This design was run with modified .lib files in place of the original ASAP7 PDK's. Gate delays, capacitances and power were changed (see the excerpt below), so these are not the results of the original ASAP7. The PDK's .lef, .gds and wire RC files are unchanged.

### src/rtl/sudoku_pkg.sv
// Shared constants, state codes and cursor helper for the sudoku front panel,
// solver and board store.
package sudoku_pkg;

  localparam int CELL_NUM  = 81;
  localparam int ADDR_W    = 7;
  localparam int DIGIT_W   = 4;
  localparam int MAX_DIGIT = 9;

  localparam logic [ADDR_W-1:0]  LAST_CELL = ADDR_W'(CELL_NUM - 1);
  localparam logic [DIGIT_W-1:0] TOP_DIGIT = DIGIT_W'(MAX_DIGIT);

  localparam logic [2:0] ST_EDIT    = 3'd0;
  localparam logic [2:0] ST_WRITE   = 3'd1;
  localparam logic [2:0] ST_START   = 3'd2;
  localparam logic [2:0] ST_SOLVING = 3'd3;
  localparam logic [2:0] ST_DONE    = 3'd4;
  localparam logic [2:0] ST_FAIL    = 3'd5;

  typedef enum logic [2:0] {
    EDIT    = ST_EDIT,
    WRITE   = ST_WRITE,
    START   = ST_START,
    SOLVING = ST_SOLVING,
    DONE    = ST_DONE,
    FAIL    = ST_FAIL
  } state_t;

  // Button indices into pb[4:0]
  localparam int PB_NEXT  = 0;
  localparam int PB_PREV  = 1;
  localparam int PB_DIGIT = 2;
  localparam int PB_WRITE = 3;
  localparam int PB_SOLVE = 4;

  // Cursor step with wrap across the 81 cells
  function automatic logic [ADDR_W-1:0] step_cursor(input logic [ADDR_W-1:0] cur,
                                                    input logic up);
    if (up) return (cur == LAST_CELL) ? '0 : cur + 1'b1;
    else    return (cur == '0) ? LAST_CELL : cur - 1'b1;
  endfunction

endpackage

### src/rtl/sudoku_ui_ctrl_if.sv
// Board-store write handshake and solver control bundle; master = UI controller.
interface sudoku_ui_ctrl_if;
  import sudoku_pkg::*;

  logic               wr_valid;
  logic               wr_ready;
  logic [ADDR_W-1:0]  wr_addr;
  logic [DIGIT_W-1:0] wr_data;
  logic               solver_start;
  logic               solver_busy;
  logic               solver_done;
  logic               solver_fail;

  modport master (
    output wr_valid, wr_addr, wr_data, solver_start,
    input  wr_ready, solver_busy, solver_done, solver_fail
  );

  modport slave (
    input  wr_valid, wr_addr, wr_data, solver_start,
    output wr_ready, solver_busy, solver_done, solver_fail
  );
endinterface

### src/rtl/sudoku_ui_ctrl_pb_debounce.sv
// Push-button debouncer: 2-flop synchroniser, stable-high counter, one press
// pulse per hold; re-arms only after the button is released.
module pb_debounce #(
  parameter int unsigned DEBOUNCE_CYCLES = 500000
) (
  input  logic clk,
  input  logic rst_n,
  input  logic raw,
  output logic press
);
  localparam int CNT_W = $clog2(DEBOUNCE_CYCLES + 1);
  localparam logic [CNT_W-1:0] LIMIT = CNT_W'(DEBOUNCE_CYCLES);

  logic [1:0]       sync;
  logic [CNT_W-1:0] cnt;

  // NOTE: sequential state uses non-blocking assignments so every flop samples
  // pre-edge values regardless of statement order.
  always_ff @(posedge clk or negedge rst_n) begin
    if (!rst_n) begin
      sync  <= '0;
      cnt   <= '0;
      press <= 1'b0;
    end else begin
      sync  <= {sync[0], raw};
      press <= 1'b0;
      if (!sync[1]) begin
        cnt <= '0;
      end else if (cnt != LIMIT) begin
        cnt   <= cnt + 1'b1;
        press <= (cnt == LIMIT - 1'b1);
      end
    end
  end
endmodule

### src/rtl/sudoku_ui_ctrl.sv
// Front-panel controller: debounced buttons drive cursor/digit edit, cell writes
// and solver start. Optional status blink: define SUDOKU_UI_BLINK_EN.
module sudoku_ui_ctrl
  import sudoku_pkg::*;
#(
  parameter int unsigned DEBOUNCE_CYCLES = 500000,
  parameter int unsigned BLINK_CYCLES    = 5000000
) (
  input  logic              clk,
  input  logic              rst_n,
  input  logic [4:0]        pb,
  output logic [11:0]       led,
  sudoku_ui_ctrl_if.master  bus
);
  if (DEBOUNCE_CYCLES < 2 || BLINK_CYCLES < 1) begin : g_param_check
    $error("sudoku_ui_ctrl: DEBOUNCE_CYCLES must be >= 2 and BLINK_CYCLES >= 1");
  end

  logic [4:0] press;

  for (genvar i = 0; i < 5; i++) begin : g_db
    pb_debounce #(.DEBOUNCE_CYCLES(DEBOUNCE_CYCLES)) u_db (
      .clk   (clk),
      .rst_n (rst_n),
      .raw   (pb[i]),
      .press (press[i])
    );
  end

  state_t             state;
  logic [ADDR_W-1:0]  cursor;
  logic [DIGIT_W-1:0] digit;
  logic               status;
  logic               wr_valid;
  logic [ADDR_W-1:0]  wr_addr;
  logic [DIGIT_W-1:0] wr_data;
  logic               solver_start;

`ifdef SUDOKU_UI_BLINK_EN
  localparam int BLINK_W = $clog2(BLINK_CYCLES + 1);
  logic [BLINK_W-1:0] blink_cnt;
  logic               blink_tick;
  assign blink_tick = (blink_cnt == BLINK_W'(BLINK_CYCLES - 1));
`endif

  always_ff @(posedge clk or negedge rst_n) begin
    if (!rst_n) begin
      state        <= EDIT;
      cursor       <= '0;
      digit        <= '0;
      status       <= 1'b0;
      wr_valid     <= 1'b0;
      wr_addr      <= '0;
      wr_data      <= '0;
      solver_start <= 1'b0;
`ifdef SUDOKU_UI_BLINK_EN
      blink_cnt    <= '0;
`endif
    end else begin
`ifdef SUDOKU_UI_BLINK_EN
      // Cleared every cycle except while a blinking state holds, so each
      // state entry starts a fresh half-period.
      blink_cnt <= '0;
`endif
      unique case (state)
        EDIT: begin
          if (press[PB_SOLVE]) begin
            state        <= START;
            solver_start <= 1'b1;
            status       <= 1'b1;
          end else if (press[PB_WRITE]) begin
            state    <= WRITE;
            wr_valid <= 1'b1;
            wr_addr  <= cursor;
            wr_data  <= digit;
          end else if (press[PB_DIGIT]) begin
            digit <= (digit == TOP_DIGIT) ? '0 : digit + 1'b1;
          end else if (press[PB_PREV]) begin
            cursor <= step_cursor(cursor, 1'b0);
          end else if (press[PB_NEXT]) begin
            cursor <= step_cursor(cursor, 1'b1);
          end
        end
        WRITE: begin
          if (bus.wr_ready) begin
            wr_valid <= 1'b0;
            state    <= EDIT;
          end
        end
        START: begin
          if (bus.solver_busy) begin
            solver_start <= 1'b0;
            state        <= SOLVING;
          end
        end
        SOLVING: begin
          if (bus.solver_fail) begin
            state  <= FAIL;
            status <= 1'b0;
          end else if (bus.solver_done) begin
            state  <= DONE;
            status <= 1'b1;
          end else begin
`ifdef SUDOKU_UI_BLINK_EN
            if (blink_tick) status    <= ~status;
            else            blink_cnt <= blink_cnt + 1'b1;
`endif
          end
        end
        DONE: begin
          if (press[PB_SOLVE]) begin
            state  <= EDIT;
            status <= 1'b0;
          end
        end
        FAIL: begin
          if (press[PB_SOLVE]) begin
            state  <= EDIT;
            status <= 1'b0;
          end else begin
`ifdef SUDOKU_UI_BLINK_EN
            if (blink_tick) status    <= ~status;
            else            blink_cnt <= blink_cnt + 1'b1;
`endif
          end
        end
        default: begin
          state  <= EDIT;
          status <= 1'b0;
        end
      endcase
    end
  end

  assign led              = {status, digit, cursor};
  assign bus.wr_valid     = wr_valid;
  assign bus.wr_addr      = wr_addr;
  assign bus.wr_data      = wr_data;
  assign bus.solver_start = solver_start;
endmodule

### src/flat_wrapper.sv
// flat-port wrapper written by rule: the top's interface ports become plain ports
module sudoku_ui_ctrl_flat import sudoku_pkg::*;
#(
  parameter int unsigned DEBOUNCE_CYCLES = 500000,
  parameter int unsigned BLINK_CYCLES    = 5000000
)
  (clk, rst_n, pb, led, bus_wr_valid, bus_wr_addr, bus_wr_data, bus_solver_start, bus_wr_ready, bus_solver_busy, bus_solver_done, bus_solver_fail);
  sudoku_ui_ctrl_if bus_i ();
  input  logic clk;
  input  logic rst_n;
  input  logic [4:0] pb;
  output logic [11:0] led;
  output wire logic [$bits(bus_i.wr_valid)-1:0] bus_wr_valid;
  output wire logic [$bits(bus_i.wr_addr)-1:0] bus_wr_addr;
  output wire logic [$bits(bus_i.wr_data)-1:0] bus_wr_data;
  output wire logic [$bits(bus_i.solver_start)-1:0] bus_solver_start;
  input wire logic [$bits(bus_i.wr_ready)-1:0] bus_wr_ready;
  input wire logic [$bits(bus_i.solver_busy)-1:0] bus_solver_busy;
  input wire logic [$bits(bus_i.solver_done)-1:0] bus_solver_done;
  input wire logic [$bits(bus_i.solver_fail)-1:0] bus_solver_fail;
  assign bus_wr_valid = bus_i.wr_valid;
  assign bus_wr_addr = bus_i.wr_addr;
  assign bus_wr_data = bus_i.wr_data;
  assign bus_solver_start = bus_i.solver_start;
  assign bus_i.wr_ready = bus_wr_ready;
  assign bus_i.solver_busy = bus_solver_busy;
  assign bus_i.solver_done = bus_solver_done;
  assign bus_i.solver_fail = bus_solver_fail;
  sudoku_ui_ctrl #(.DEBOUNCE_CYCLES(DEBOUNCE_CYCLES), .BLINK_CYCLES(BLINK_CYCLES)) u_core (.clk(clk), .rst_n(rst_n), .pb(pb), .led(led), .bus(bus_i));
endmodule
### config.mk
export PLATFORM = asap7
export DESIGN_NAME = sudoku_ui_ctrl_flat
export DESIGN_NICKNAME = d
export VERILOG_FILES = /design/src/rtl/sudoku_pkg.sv /design/src/rtl/sudoku_ui_ctrl_if.sv /design/src/rtl/sudoku_ui_ctrl_pb_debounce.sv /design/src/rtl/sudoku_ui_ctrl.sv /design/src/flat_wrapper.sv
export SDC_FILE = /design/constraint.sdc
export NUM_CORES = 1
export LEC_CHECK = 0
export BUFFER_PORTS_ARGS = -buffer_cell BUFx4_ASAP7_75t_R
export CAP_MARGIN = 20
export CORE_UTILIZATION = 63
export CORNER = TC
export CTS_BUF_LIST = BUFx2_ASAP7_75t_R
export CTS_CLUSTER_DIAMETER = 40
export CTS_CLUSTER_SIZE = 24
export DETAILED_ROUTE_END_ITERATION = 10
export HOLD_SLACK_MARGIN = 8.0
export PLACE_DENSITY = 0.87
export RECOVER_POWER = 100
export SKIP_CTS_REPAIR_TIMING = 1
export SLEW_MARGIN = 20
export SYNTH_ARGS = -nofsm -noshare
export SYNTH_HDL_FRONTEND = slang
export SYNTH_SLANG_ARGS = --single-unit
export TC_NLDM_LIB_FILES = /design/modified/asap7sc7p5t_AO_RVT_TT_nldm_211120.lib /design/modified/asap7sc7p5t_INVBUF_RVT_TT_nldm_220122.lib /design/modified/asap7sc7p5t_OA_RVT_TT_nldm_211120.lib /design/modified/asap7sc7p5t_SIMPLE_RVT_TT_nldm_211120.lib /design/modified/asap7sc7p5t_SEQ_RVT_TT_nldm_220123.lib
### constraint.sdc
# times in ps, capacitances in fF
create_clock -name clk -period 495 [get_ports clk]
set_clock_uncertainty 20 [all_clocks]
set_input_delay 99 -clock clk [delete_from_list [all_inputs] [get_ports clk]]
set_output_delay 99 -clock clk [all_outputs]
set_load 2 [all_outputs]
### asap7_excerpts/config.mk
# Excerpt of asap7/config.mk
# The design's config.mk overrides what is set with ?=.
export DONT_USE_CELLS          = *x1p*_ASAP7* *xp*_ASAP7*
export DONT_USE_CELLS          += SDF* ICG*
export IO_PLACER_H             ?= M4
export IO_PLACER_V             ?= M5
export PLACE_DENSITY ?= 0.60
export MIN_ROUTING_LAYER       ?= M2
export MIN_CLK_ROUTING_LAYER   ?= M4
export MAX_ROUTING_LAYER       ?= M7
### asap7_excerpts/tech.lef
# Excerpt of asap7/lef/asap7_tech_1x_201209.lef
LAYER M1
  TYPE ROUTING ;
  DIRECTION VERTICAL ;
  PITCH 0.036 ;
  WIDTH 0.018 ;
END M1
LAYER M2
  TYPE ROUTING ;
  DIRECTION HORIZONTAL ;
  WIDTH 0.018 ;
  PITCH 0.045 0.036 ;
END M2
LAYER M3
  TYPE ROUTING ;
  DIRECTION VERTICAL ;
  PITCH 0.036 ;
  WIDTH 0.018 ;
END M3
LAYER M4
  TYPE ROUTING ;
  DIRECTION HORIZONTAL ;
  PITCH 0.048 ;
  WIDTH 0.024 ;
END M4
LAYER M5
  TYPE ROUTING ;
  DIRECTION VERTICAL ;
  PITCH 0.048 ;
  WIDTH 0.024 ;
END M5
LAYER M6
  TYPE ROUTING ;
  DIRECTION HORIZONTAL ;
  PITCH 0.064 ;
  WIDTH 0.032 ;
END M6
LAYER M7
  TYPE ROUTING ;
  DIRECTION VERTICAL ;
  PITCH 0.064 ;
  WIDTH 0.032 ;
  TYPE ROUTING ;
  DIRECTION VERTICAL ;
END M7
# Excerpt of asap7/lef/asap7sc7p5t_28_R_1x_220121a.lef
SITE asap7sc7p5t
  CLASS CORE ;
  SIZE 0.054 BY 0.270 ;
END asap7sc7p5t
### asap7_excerpts/setRC.tcl
# Excerpt of asap7/setRC.tcl
# kohm/um and fF/um, for estimates until the routed wires are extracted.
set_layer_rc -layer M2 -resistance 4.62311E-02 -capacitance 1.84542E-01
set_layer_rc -layer M3 -resistance 3.63251E-02 -capacitance 1.53955E-01
set_layer_rc -layer M4 -resistance 2.03083E-02 -capacitance 1.89434E-01
set_layer_rc -layer M5 -resistance 1.93005E-02 -capacitance 1.71593E-01
set_layer_rc -layer M6 -resistance 1.18619E-02 -capacitance 1.76146E-01
set_layer_rc -layer M7 -resistance 1.25311E-02 -capacitance 1.47030E-01
set_wire_rc -signal -resistance 3.23151E-02 -capacitance 1.73323E-01
set_wire_rc -clock -resistance 5.13971E-02 -capacitance 1.44549E-01
### asap7_excerpts/modified/cells.lib
/* modified .lib: these are not the original PDK's values */
/* Excerpt of the modified library that the flow read. Cells: for some kinds of gate, the type with
   the most total area after synthesis of the first run. Some cells of the worst setup path after
   layout of the first run are included. Some of that path's arcs have their delay table, with only
   the index points near the path's slews and loads. Further tables are examples, with their first
   few index points only. All files have the units and conditions of the first. Other cells,
   attributes and tables are omitted. */
/* /design/modified/asap7sc7p5t_AO_RVT_TT_nldm_211120.lib (modified) */
library (asap7sc7p5t_AO_RVT_TT_nldm_211120) {
  delay_model : table_lookup;
  capacitive_load_unit (1,ff);
  leakage_power_unit : "1pW";
  time_unit : "1ps";
  voltage_unit : "1V";
  nom_voltage : 0.7;
  lu_table_template (delay_template_7x7_x1) {
    variable_1 : input_net_transition;
    variable_2 : total_output_net_capacitance;
  }
  cell (AO21x1_ASAP7_75t_R) {
    area : 0.08748;
    leakage_power () {
      value : 58.2398;
    }
    pin (Y) {
      direction : output;
      function : "(A1 * A2) + (B)";
      timing () {
        related_pin : "A1";
        timing_sense : positive_unate;
        timing_type : combinational;
        cell_rise (delay_template_7x7_x1) {
          index_1 ("5, 10");
          index_2 ("0.72, 1.44");
          values ( \
            "20.1942, 24.1578", \
            "21.536, 25.4977" \
          );
        }
      }
    }
    pin (A1) {
      direction : input;
      capacitance : 0.572706;
    }
    pin (A2) {
      direction : input;
      capacitance : 0.587121;
    }
    pin (B) {
      direction : input;
      capacitance : 0.587859;
    }
  }
}
/* /design/modified/asap7sc7p5t_INVBUF_RVT_TT_nldm_220122.lib (modified) */
library (asap7sc7p5t_INVBUF_RVT_TT_nldm_211120) {
  lu_table_template (delay_template_7x7_x1) {
    variable_1 : input_net_transition;
    variable_2 : total_output_net_capacitance;
  }
  power_lut_template (power_template_7x7_x1) {
    variable_1 : input_transition_time;
    variable_2 : total_output_net_capacitance;
  }
  cell (BUFx2_ASAP7_75t_R) {
    area : 0.0729;
    leakage_power () {
      value : 83.2199;
    }
    pin (Y) {
      direction : output;
      function : "A";
      internal_power () {
        related_pin : "A";
        rise_power (power_template_7x7_x1) {
          index_1 ("5, 10, 20");
          index_2 ("1.44, 2.88, 5.76");
          values ( \
            "0.208552, 0.218525, 0.227531", \
            "0.204178, 0.213323, 0.223522", \
            "0.195073, 0.200911, 0.20746" \
          );
        }
      }
    }
    pin (A) {
      direction : input;
      capacitance : 0.491537;
    }
  }
  cell (BUFx4_ASAP7_75t_R) {
    area : 0.10206;
    pin (Y) {
      direction : output;
      function : "A";
      timing () {
        related_pin : "A";
        timing_sense : positive_unate;
        timing_type : combinational;
        cell_rise (delay_template_7x7_x1) {
          index_1 ("40, 80");
          index_2 ("2.88, 5.76");
          values ( \
            "51.9915, 57.5523", \
            "66.6766, 72.5175" \
          );
        }
      }
    }
    pin (A) {
      direction : input;
      capacitance : 0.495651;
    }
  }
  cell (INVx1_ASAP7_75t_R) {
    area : 0.04374;
    leakage_power () {
      value : 28.1373;
    }
    pin (Y) {
      direction : output;
      function : "!A";
      timing () {
        related_pin : "A";
        timing_sense : negative_unate;
        timing_type : combinational;
        cell_rise (delay_template_7x7_x1) {
          index_1 ("20, 40, 80, 160");
          index_2 ("2.88, 5.76, 11.52");
          values ( \
            "23.7044, 36.3524, 61.6468", \
            "31.6244, 44.7573, 70.0146", \
            "43.3896, 60.838, 87.3076", \
            "59.4283, 83.7433, 118.832" \
          );
        }
      }
    }
    pin (A) {
      direction : input;
      capacitance : 0.471145;
    }
  }
}
/* /design/modified/asap7sc7p5t_OA_RVT_TT_nldm_211120.lib (modified) */
library (asap7sc7p5t_OA_RVT_TT_nldm_211120) {
  lu_table_template (delay_template_7x7_x1) {
    variable_1 : input_net_transition;
    variable_2 : total_output_net_capacitance;
  }
  cell (OAI21x1_ASAP7_75t_R) {
    area : 0.11664;
    leakage_power () {
      value : 119.072;
    }
    pin (Y) {
      direction : output;
      function : "(!A1 * !A2) + (!B)";
      timing () {
        related_pin : "A1";
        timing_sense : negative_unate;
        timing_type : combinational;
        cell_rise (delay_template_7x7_x1) {
          index_1 ("5, 10, 20");
          index_2 ("0.72, 1.44");
          values ( \
            "10.6415, 13.5768", \
            "12.2041, 15.1688", \
            "15.4451, 18.5637" \
          );
        }
      }
    }
    pin (A1) {
      direction : input;
      capacitance : 0.934416;
    }
    pin (A2) {
      direction : input;
      capacitance : 0.800097;
    }
    pin (B) {
      direction : input;
      capacitance : 1.05058;
    }
  }
}
/* /design/modified/asap7sc7p5t_SIMPLE_RVT_TT_nldm_211120.lib (modified) */
library (asap7sc7p5t_SIMPLE_RVT_TT_nldm_211120) {
  lu_table_template (delay_template_7x7_x1) {
    variable_1 : input_net_transition;
    variable_2 : total_output_net_capacitance;
  }
  power_lut_template (power_template_7x7_x1) {
    variable_1 : input_transition_time;
    variable_2 : total_output_net_capacitance;
  }
  cell (AND3x1_ASAP7_75t_R) {
    area : 0.08748;
    leakage_power () {
      value : 61.4636;
    }
    pin (Y) {
      direction : output;
      function : "(A * B * C)";
      timing () {
        related_pin : "A";
        timing_sense : positive_unate;
        timing_type : combinational;
        cell_rise (delay_template_7x7_x1) {
          index_1 ("5, 10");
          index_2 ("0.72, 1.44, 2.88");
          values ( \
            "22.5603, 26.4562, 33.1188", \
            "23.895, 27.8396, 34.4257" \
          );
        }
      }
      internal_power () {
        related_pin : "C";
        rise_power (power_template_7x7_x1) {
          index_1 ("5, 10");
          index_2 ("0.72, 1.44");
          values ( \
            "0.182685, 0.190654", \
            "0.176677, 0.184281" \
          );
        }
      }
    }
    pin (A) {
      direction : input;
      capacitance : 0.401033;
    }
    pin (B) {
      direction : input;
      capacitance : 0.37605;
    }
    pin (C) {
      direction : input;
      capacitance : 0.375557;
    }
  }
  cell (NAND2x1_ASAP7_75t_R) {
    area : 0.08748;
    leakage_power () {
      value : 48.3548;
    }
    pin (Y) {
      direction : output;
      function : "(!A) + (!B)";
      timing () {
        related_pin : "A";
        timing_sense : negative_unate;
        timing_type : combinational;
        cell_rise (delay_template_7x7_x1) {
          index_1 ("5, 10, 20");
          index_2 ("0.72, 1.44, 2.88");
          values ( \
            "16.9147, 21.7463, 31.1702", \
            "19.7108, 24.701, 34.0934", \
            "25.6736, 30.5698, 40.0786" \
          );
        }
      }
    }
    pin (A) {
      direction : input;
      capacitance : 1.02979;
    }
    pin (B) {
      direction : input;
      capacitance : 1.02994;
    }
  }
  cell (NOR2x1_ASAP7_75t_R) {
    area : 0.08748;
    leakage_power () {
      value : 46.7758;
    }
    pin (Y) {
      direction : output;
      function : "(!A * !B)";
      timing () {
        related_pin : "A";
        timing_sense : negative_unate;
        timing_type : combinational;
        cell_rise (delay_template_7x7_x1) {
          index_1 ("5, 10");
          index_2 ("0.72, 1.44, 2.88");
          values ( \
            "13.6743, 17.808, 25.9515", \
            "15.8897, 20.056, 28.2419" \
          );
        }
      }
    }
    pin (A) {
      direction : input;
      capacitance : 0.941278;
    }
    pin (B) {
      direction : input;
      capacitance : 0.956149;
    }
  }
  cell (OR3x1_ASAP7_75t_R) {
    area : 0.08748;
    leakage_power () {
      value : 69.1505;
    }
    pin (Y) {
      direction : output;
      function : "(A) + (B) + (C)";
      timing () {
        related_pin : "A";
        timing_sense : positive_unate;
        timing_type : combinational;
        cell_rise (delay_template_7x7_x1) {
          index_1 ("5, 10");
          index_2 ("0.72, 1.44, 2.88");
          values ( \
            "17.1631, 21.1108, 28.6131", \
            "19.3247, 23.265, 30.7791" \
          );
        }
      }
    }
    pin (A) {
      direction : input;
      capacitance : 0.408141;
    }
    pin (B) {
      direction : input;
      capacitance : 0.381613;
    }
    pin (C) {
      direction : input;
      capacitance : 0.38181;
    }
  }
  cell (TIEHIx1_ASAP7_75t_R) {
    area : 0.04374;
    leakage_power () {
      value : 0.561173;
    }
    pin (H) {
      direction : output;
      function : "1";
    }
  }
  cell (XOR2x2_ASAP7_75t_R) {
    area : 0.16038;
    leakage_power () {
      value : 105.29;
    }
    pin (Y) {
      direction : output;
      function : "(A * !B) + (!A * B)";
      timing () {
        related_pin : "A";
        timing_sense : positive_unate;
        timing_type : combinational;
        when : "!B";
        cell_rise (delay_template_7x7_x1) {
          index_1 ("5, 10");
          index_2 ("1.44, 2.88, 5.76");
          values ( \
            "31.5803, 36.9362, 46.1153", \
            "33.2341, 38.5863, 47.7653" \
          );
        }
      }
    }
    pin (A) {
      direction : input;
      capacitance : 0.718253;
    }
    pin (B) {
      direction : input;
      capacitance : 0.758184;
    }
  }
}
/* /design/modified/asap7sc7p5t_SEQ_RVT_TT_nldm_220123.lib (modified) */
library (asap7sc7p5t_SEQ_RVT_TT_nldm_220123) {
  lu_table_template (delay_template_7x7) {
    variable_1 : input_net_transition;
    variable_2 : total_output_net_capacitance;
  }
  power_lut_template (passive_power_template_7x1) {
    variable_1 : input_transition_time;
  }
  cell (DFFASRHQNx1_ASAP7_75t_R) {
    area : 0.37908;
    leakage_power () {
      value : 230.844;
    }
    pin (QN) {
      direction : output;
      function : "IQN";
      timing () {
        related_pin : "CLK";
        timing_sense : non_unate;
        timing_type : rising_edge;
        cell_fall (delay_template_7x7) {
          index_1 ("40, 80, 160");
          index_2 ("2.88, 5.76");
          values ( \
            "113.842, 133.458", \
            "125.844, 145.465", \
            "142.21, 161.832" \
          );
        }
      }
    }
    pin (CLK) {
      direction : input;
      capacitance : 0.388835;
      internal_power () {
        when : "(!D * !RESETN * !SETN * !QN)";
        rise_power (passive_power_template_7x1) {
          index_1 ("5, 10");
          values ( \
            "0.347118, 0.34334" \
          );
        }
      }
    }
    pin (D) {
      direction : input;
      capacitance : 0.47181;
    }
    pin (RESETN) {
      direction : input;
      capacitance : 0.621424;
    }
    pin (SETN) {
      direction : input;
      capacitance : 0.906738;
    }
    ff (IQN,IQNN) {
      clear : "!SETN";
      clocked_on : "CLK";
      next_state : "!D";
      preset : "!RESETN";
    }
  }
}
# results with the modified .lib
Word-level counts from Yosys, hierarchy flattened:

Cells that the tools add are included.

* multiply operators: 0
* equality and inequality tests: 30
* $lt $le $gt $ge: 0
* reduce and logical (&&, ||, !) cells: 14
* div/mod/pow operators: 0
* $add $sub $neg: 8
* mux-type cells: 44
* bitwise operators: 4
* shift-type cells: 0

Operators with widths (count)
* 19-bit two-way mux: 10
* 19-bit by 1-bit adder with 19-bit output, second input constant: 5
* 19-bit == test, second input constant: 5
* 19-bit != test, second input constant: 5
* 7-bit two-way mux: 4
* 3-bit two-way mux: 7
* 1-bit two-way mux: 18
* 3-bit case mux with 5 select lines: 1
* 2-bit by 1-bit != test with 1-bit output, second input constant: 6
* 4-bit AND reduction: 3
* 2-bit != test, second input constant: 5
* 5-bit AND reduction: 2
* 7-bit by 1-bit adder with 7-bit output, second input constant: 1
* 7-bit == test, second input constant: 1
* 7-bit zero test: 1
* 7-bit by 1-bit subtractor with 7-bit output, second input constant: 1
* 3-bit by 2-bit == test with 1-bit output, second input constant: 2
* 3-bit == test, second input constant: 2
* 3-bit != test, second input constant: 2
* 3-bit AND reduction: 2
* 2-bit nonzero test: 3
* 4-bit by 1-bit adder with 4-bit output, second input constant: 1
* 4-bit == test, second input constant: 1
* 4-bit two-way mux: 1
* other kinds (6): 11

* memories kept: 0
* memory bits (read-only): 0
* logic and storage cells: 123
* latch bits: 0
* flip-flop bits (word level): 138
* output and inout port bits: 25
* input port bits: 11
* RAM bits: 0

Longest topological paths before layout:

Gate-level depths: netlist of the first run.

* depth after elaboration: 4
* gate-level depth with buffers: 8
* gate-level depth less buffers: 5

Cells and area by module:

Synthesis of the first run repeated with hierarchy kept, for this count alone.

* cell total of the unflattened synthesis: 721
* area total of the unflattened synthesis: 107.907 um2

By module, submodules not included
* pb_debounce: area each 16.373 um2, cells an instance 105, seq. area each 8.340 um2, times used 5
* sudoku_ui_ctrl: area each 26.040 um2, cells an instance 196, seq. area each 10.614 um2, times used 1

Worst setup path before layout of the first run:

Ideal clock, no wire load.

* kind: flip-flop to flip-flop
* start: register u_core.g_db[2].u_db.cnt[0]
* end: register u_core.g_db[2].u_db.cnt[17]
* path slack: 23.6 ps
* data arrival time: 424.2 ps
* path buffers: 3
* cell stages (with the launch flop): 9
* period minus slack after synthesis: 471.4 ps
* setup time: 27.2 ps
* data required time: 447.8 ps
* path through: DFFASRHQNx1 OR5x1 BUFx3 OR4x1 BUFx3 OR5x1 NAND2x1 AND3x1 BUFx6f

* longest elaborated chain between the ends: 3
* elaborated cells on any way between the ends: 5
* classes of those cells: 1 x add/sub; 2 x eq/ne; 2 x mux

RTL lines
* start: declaration: RTL line sudoku_ui_ctrl_pb_debounce.sv:15 `logic [CNT_W-1:0] cnt;`
* start signal: assignment: RTL line sudoku_ui_ctrl_pb_debounce.sv:30 `cnt <= cnt + 1'b1;`
* 19-bit by 1-bit adder with 19-bit output: RTL line sudoku_ui_ctrl_pb_debounce.sv:30
* 19-bit two-way mux: RTL line sudoku_ui_ctrl_pb_debounce.sv:29 `end else if (cnt != LIMIT) begin`
* 19-bit two-way mux: RTL line sudoku_ui_ctrl_pb_debounce.sv:27 `if (!sync[1]) begin`

Several ways; a longest one is shown, not always the timed one. The select of a mux whose other input is x is not followed.
A chain may end at the register's enable or synchronous reset.

Worst setup path after layout of the first run:

* start: register u_core.cursor[0]
* end: output led[0]

RTL lines
* start: declaration: RTL line sudoku_ui_ctrl.sv:31 `logic [ADDR_W-1:0] cursor;`
* start signal: assignment: RTL line sudoku_ui_ctrl.sv:79 `cursor <= step_cursor(cursor, 1'b0);`
* start signal: assignment: RTL line sudoku_ui_ctrl.sv:81 `cursor <= step_cursor(cursor, 1'b1);`
* end: declaration: RTL line flat_wrapper.sv:12 `output logic [11:0] led;`

No word-level cell between the ends.

Cells and area after synthesis of the first run, for the excerpt's cell types:

Instances and area
* DFFASRHQNx1: count 138, area 52.313 um2
* BUFx2: count 87, area 6.342 um2
* AND3x1: count 70, area 6.124 um2
* OR3x1: count 49, area 4.287 um2
* NAND2x1: count 44, area 3.849 um2
* OAI21x1: count 31, area 3.616 um2
* XOR2x2: count 21, area 3.368 um2
* INVx1: count 70, area 3.062 um2
* AO21x1: count 24, area 2.100 um2
* NOR2x1: count 10, area 0.875 um2
* TIEHIx1: count 1, area 0.044 um2
* types not in the excerpt (17): count 170, area 18.342 um2
* all cells: count 715, area 104.320 um2

Slew, load and delay along the final worst setup path of the first run:

Extracted parasitics: loads include the wires, and delays are computed at the effective capacitance, not at the whole load.

* kind: flip-flop to output port
* launch clock arrival: 119.8 ps

Arc by arc
* DFFASRHQNx1: pins CLK -> QN, transitions rise -> fall, wire delay to the input 0.0 ps, slew at the input 48.6 ps, fanout 5, load capacitance 2.96 fF, cell delay 116.9 ps, output arrival 236.7 ps
* INVx1: pins A -> Y, transitions fall -> rise, wire delay to the input 0.3 ps, slew at the input 56.9 ps, fanout 9, load capacitance 6.04 fF, cell delay 52.4 ps, output arrival 289.3 ps
* BUFx4: pins A -> Y, transitions rise -> rise, wire delay to the input 1.2 ps, slew at the input 72.0 ps, fanout 1, load capacitance 2.18 fF, cell delay 62.3 ps, output arrival 352.8 ps

* data arrival time: 353.0 ps
* data required time: 376.0 ps
* path slack: 23.0 ps

# results with the modified .lib
==> results.sh, run 1 <==
export IMPL_outcome="finished, violations left"
export IMPL_violations="max-slew violations"
export IMPL_grt_pass1_wl_um=2680
export IMPL_final_cell_area_sq_um=115
export IMPL_wl_m3_um=828
export IMPL_clk_path_buf_depth=2
export IMPL_clk_pin_slew_ps=49
export IMPL_core_area_sq_um=162
export IMPL_die_w_um=14.9
export IMPL_initial_core_util=0.642
export IMPL_grt_pass1_vias=6064
export IMPL_ys_async_sr_fraction=1.00
export IMPL_clock_latency_ps=121
export IMPL_drive_gt1_frac=0.234
export IMPL_slew_headroom=-0.120
export IMPL_path_class="flip-flop to output pin"
export IMPL_finalCriticalPeriod_ps=472
export IMPL_die_y_um=14.9
export IMPL_syn_inst=715
export IMPL_ant_nets=0
export IMPL_worst_slew_pin_slew_ps=359
export IMPL_grt_max_degree=66
export IMPL_cts_tree="done"
export IMPL_synthFlopType="DFFASRHQNx1"
export IMPL_fin_nets=858
export IMPL_area_delta_synth_final_pct=9.87
export IMPL_start_kind="flip-flop"
export IMPL_cts_buffers=17
export IMPL_io_buffers=35
export IMPL_setup_viol=0
export IMPL_p_sw_frac=0.307
export IMPL_clock_power_share=0.312
export IMPL_cts_sinks=138
export IMPL_drt_vias_per_instance=7.03
export IMPL_routed_wl_um=1570
export IMPL_crit_fanout=9
export IMPL_syn_avg_cell_area_sq_um=0.146
export IMPL_ir_drop_uv=1770
export IMPL_arrival_ps=353
export IMPL_leakage_nw=53.5
export IMPL_final_hold_viol_count=0
export IMPL_yosysUniqueCellTypes=28
export IMPL_gp_congestion=0.583
export IMPL_clock_root_buffer="BUFx2"
export IMPL_syn_area_sq_um=104
export IMPL_yosysSeqAreaShare=0.501
export IMPL_p_seq_frac=0.516
export IMPL_drv_slew=66
export IMPL_fmax_mhz=2120
export IMPL_antennaDiodeCount=0
export IMPL_pin_count=36
export IMPL_die_area_sq_um=221
export IMPL_rows=47
export IMPL_htree_levels=4
export IMPL_final_fill_count=800
export IMPL_grt_use_total=0.0873
export IMPL_power_density_mw_per_mm2=4500
export IMPL_hold_path_class="primary input to flip-flop"
export IMPL_switchingPower_w=0.000159
export IMPL_vias=6705
export IMPL_dp_hpwl_um=1110
export IMPL_setup_tns_ps=0
export IMPL_p_int_w=0.000358
export IMPL_fin_crit_sh=0.954
export IMPL_endpoint_kind="output pin"
export IMPL_final_cell_mix="138 x DFFASRHQNx1, 138 x TIEHIx1, 70 x AND3x1, 70 x INVx1, 49 x OR3x1"
export IMPL_dpl_cell_area_sq_um=111
export IMPL_max_cap_viol_count=0
export IMPL_wl_per_cell_um=1.64
export IMPL_drtPass1Iterations=4
export IMPL_m2_length_um=583
export IMPL_overflow=0
export IMPL_cp_required_ps=376
export IMPL_rsz0062_at_grt="false"
export IMPL_drt_iter0_markers=260
export IMPL_ys_seq_elements=138
export IMPL_comb_power_share=0.172
export IMPL_yosys_warnings=1
export IMPL_m4WireLength_um=134
export IMPL_drc_errors=0
-- worst paths after layout --
kind	from	end	slack, ps	cells after the start
worst max-delay path	u_core.cursor[0]	led[0]	23	2
worst min-delay path	bus_wr_ready	u_core.bus.wr_valid	24	4
worst max register to register	u_core.g_db[2].u_db.cnt[1]	u_core.g_db[2].u_db.cnt[15]	37	5
worst min register to register	u_core.g_db[0].u_db.sync[0]	u_core.g_db[0].u_db.sync[1]	43	1
max in group asynchronous	rst_n	u_core.g_db[2].u_db.cnt[4]	267	4
min in group asynchronous	rst_n	u_core.g_db[4].u_db.press	50	4
-- final cells by class --
class / instances / area, sq um / share of cell area
Multi-Input combinational cell: 416 / 42.2 / 0.369
Tie cell: 138 / 6.04 / 0.0527
Sequential cell: 138 / 52.3 / 0.456
Tap cell: 94 / 2.74 / 0.0239
Clock buffer: 17 / 1.24 / 0.0108
Timing Repair Buffer: 66 / 5.88 / 0.0513
Inverter: 70 / 3.06 / 0.0267
Clock inverter: 15 / 1.11 / 0.00967
-- critical path: stages (launching register included) --
cell,delay (ps)
DFFASRHQNx1,117
INVx1,52
BUFx4,62
-- kinds of logic after synthesis --
family                    share of synthesized area
DFF                                           0.501
buffers and inverters                        0.0932
xor gates and xnor gates                     0.0492
AOI/OAI and AO/OA                             0.101
other                                      0.000419
and+or+nand+nor                               0.255
-- through the flow --
| step | instances | total power, W | hold WS [ps] | utilization | setup slack (ps) |
|---|---|---|---|---|---|
| after floorplan | 852 | 0.000351 | 45.3 | - | 23.6 |
| after global placement | 899 | 0.000360 | 45.5 | 0.682 | 59.6 |
| after detailed placement | 899 | 0.000362 | 46.2 | 0.682 | 49.4 |
| after CTS | 931 | 0.000516 | -50.2 | 0.697 | 2.99 |
| after global routing | 954 | 0.000534 | 13.3 | 0.706 | 3.43 |
| final | 954 | 0.000516 | 23.7 | 0.706 | 23.0 |
-- synth_stat cells (19+ instances only) --
master	instances	area share
AO21x1	24	0.020
XOR2x2	21	0.032
BUFx2	87	0.061
AND4x1	19	0.019
DFFASRHQNx1	138	0.50
OAI21x1	31	0.035
OR4x1	24	0.023
AND2x2	34	0.029
AND3x1	70	0.059
INVx1	70	0.029
NAND2x1	44	0.037
OR3x1	49	0.041
-- flip-flops by register name, indices dropped and copies added, names as in the netlist --
name / count
u_core.bus.solver_start: 1
u_core.bus.wr_addr: 7
u_core.bus.wr_data: 4
u_core.bus.wr_valid: 1
u_core.cursor: 7
u_core.digit: 4
u_core.g_db.u_db.cnt: 95
u_core.g_db.u_db.press: 5
u_core.g_db.u_db.sync: 10
u_core.state: 3
u_core.status: 1
-- layer usage --
metal	vias to the layer above	GRT usage	share of wire
M1	2508	-	-
M2	3752	0.205	0.37
M3	421	0.182	0.53
M4	24	0.0196	0.086
M5	0	0.0205	0.013
M6	0	0	0
M7	-	0	0
-- power by group through the flow --
stage / Combinational (W) / Sequential [W] / Clock [W]
final: 0.0000888 / 0.000266 / 0.000161
after CTS: 0.0000862 / 0.000266 / 0.000164
after global placement: 0.0000842 / 0.000276 / 0
after global routing: 0.0000931 / 0.000267 / 0.000174
after detailed placement: 0.0000860 / 0.000276 / 0
after floorplan: 0.0000775 / 0.000273 / 0
Note: power is estimated with default switching activity, not from simulation.
==> inputs of run 2 (changes only) <==
CORE_UTILIZATION = 62   (was 63)
CTS_BUF_LIST = unset   (was BUFx2_ASAP7_75t_R)
PLACE_DENSITY = 0.86   (was 0.87)
# results with the modified .lib
==> run 2 against run 1 <==
Against the previous run:
- the run still ends with max-slew violations unresolved
- clock power is 120% higher
- worst hold slack worse by 7.3 ps
- non-clock buffer count is 7 lower
- critical path depth stayed put
- first-iteration DRC count is 8.1% higher
- global-route usage is 0.17 points higher
- largest power group is now the clock network
- count of clock-buffer cells in the layout is 6 higher
- register-to-register slack hardly changed
- highest routed layer unchanged
- sequential power hardly changed
==> results.sh, run 2 (synthesis gave the netlist of run 1 again) <==
export IMPL_cp_required_ps=376
export IMPL_rsz0062_at_grt="false"
export IMPL_cp_num_buf_inv=2
export IMPL_pin_count=36
export IMPL_design_power_total_w=0.000708
export IMPL_multi_input_area_sq_um=42.2
export IMPL_crit_fanout=8
export IMPL_cts_sinks=138
export IMPL_die_y_um=15.0
export IMPL_antennaDiodeCount=0
export IMPL_io_buffers=35
export IMPL_path_class="flip-flop to output pin"
export IMPL_leakage_nw=56.4
export IMPL_initial_core_util=0.637
export IMPL_grt_max_degree=65
export IMPL_arrival_ps=345
export IMPL_reg2regPathDepth=5
export IMPL_clock_latency_ps=124
export IMPL_path_cells="INVx1, BUFx4"
export IMPL_power_density_mw_per_mm2=6050
export IMPL_final_hold_viol_count=0
export IMPL_dp_hpwl_um=1120
export IMPL_die_w_um=15.0
export IMPL_hold_path_class="primary input to flip-flop"
export IMPL_wl_per_cell_um=1.69
export IMPL_max_cap_viol_count=0
export IMPL_cp_top_family="flip-flops"
export IMPL_drc_errors=0
export IMPL_slew_headroom=-0.120
export IMPL_gp_congestion=0.577
export IMPL_final_fill_count=737
export IMPL_fin_nets=851
export IMPL_placed_cells=900
export IMPL_fin_crit_sh=0.938
export IMPL_outcome="finished, violations left"
export IMPL_clk_pin_slew_ps=22
export IMPL_vias=6672
export IMPL_cpMaxStageDelayCell="DFFASRHQNx1"
export IMPL_hold_path_end="u_core.state[0]"
export IMPL_grt_pass1_wl_um=2720
export IMPL_setup_tns_ps=0
export IMPL_reg_top3="u_core.g_db.u_db.cnt (95), u_core.g_db.u_db.sync (10)"
export IMPL_drtPass1Iterations=4
export IMPL_core_area_sq_um=164
export IMPL_setup_viol=0
export IMPL_overflow=0
export IMPL_hp_start="bus_solver_fail"
export IMPL_worst_slew_pin_slew_ps=358
export IMPL_final_seq_area_sq_um=52.3
export IMPL_violations="max-slew violations"
export IMPL_hold_slack_ps=16.4
export IMPL_cts_buffers=17
export IMPL_clk_path_buf_depth=2
export IMPL_cts_tree="done"
export IMPL_final_cell_mix="138 x DFFASRHQNx1, 138 x TIEHIx1, 71 x INVx1"
export IMPL_grt_pass1_vias=6010
export IMPL_stdcell_count=947
export IMPL_ff2ff_setup_slack_ps=37
export IMPL_largest_register_ffs=95
export IMPL_hold_depth=3
export IMPL_drt_iter0_markers=281
export IMPL_routed_wl_um=1600
export IMPL_die_area_sq_um=224
export IMPL_reg2reg_to="u_core.g_db[2].u_db.cnt[15]"
export IMPL_largest_register="u_core.g_db.u_db.cnt"
export IMPL_post_route_util=0.714
export IMPL_drv_slew=64
export IMPL_finalCriticalPeriod_ps=464
export IMPL_ir_drop_uv=2310
export IMPL_ant_nets=0
export IMPL_rows=47
export IMPL_endpoint_kind="output pin"
export IMPL_fmax_mhz=2150
export IMPL_drive_gt1_frac=0.226
export IMPL_drt_vias_per_instance=7.05
export IMPL_reg2reg_from="u_core.g_db[2].u_db.cnt[0]"
export IMPL_area_delta_synth_final_pct=12.2
export IMPL_slowest_delay_ps=115
export IMPL_htree_levels=4
export IMPL_grt_use_total=0.0890
export IMPL_clock_root_buffer="BUFx4"
export IMPL_start_kind="flip-flop"
run 2: changes by cell type in the layout (fill, tap and decap cells not counted), sizes merged:
cell  previous run  this run
INV             85        79
BUF             83        82
run 2: area by class of cell:
cell class                 count  area share
sequential                   138       0.447
clock inverter                 9     0.00598
multi-input combinational    416       0.361
tap                           94      0.0234
tie                          138      0.0516
inverter                      70      0.0263
clock buffer                  23      0.0390
timing repair buffer          59      0.0456
run 2: worst register-to-register path, stage by stage (launching register included):
cell and delay [ps]:
DFFASRHQNx1 113, OR5x1 86, OR4x1 80, OR3x1 58, XOR2x2 54, AND2x2 21
run 2: per-stage QoR:
stage / area (sq um) / setup WS, ps
after floorplan: 110 / 23.6
after global placement: 111 / 57.2
after detailed placement: 111 / 48.2
final: 117 / 30.8
after global routing: 117 / 15.3
after CTS: 116 / 10.4
run 2: worst max-delay path by stage:
stage | from | end | cells past startpoint
final | u_core.cursor[1] | led[1] | 2
after global routing | u_core.cursor[1] | led[1] | 2
after CTS | u_core.cursor[0] | led[0] | 2
after detailed placement | u_core.g_db[2].u_db.cnt[0] | u_core.g_db[2].u_db.cnt[15] | 5
after global placement | u_core.g_db[2].u_db.cnt[0] | u_core.g_db[2].u_db.cnt[15] | 5
after floorplan | u_core.g_db[2].u_db.cnt[0] | u_core.g_db[2].u_db.cnt[17] | 8
run 2: report_power, final:
group | switching, W | internal, W | leakage [nW]
sequential | 0.00000941 | 0.000259 | 16.0
combinational | 0.0000434 | 0.0000438 | 35.8
clock | 0.000115 | 0.000237 | 4.57
run 2: per-layer routing:
layer	GRT usage	wire, um
M2	0.209	579
M5	0.0224	23
M3	0.184	851
M4	0.0210	145
M6	0	0
M7	0	0
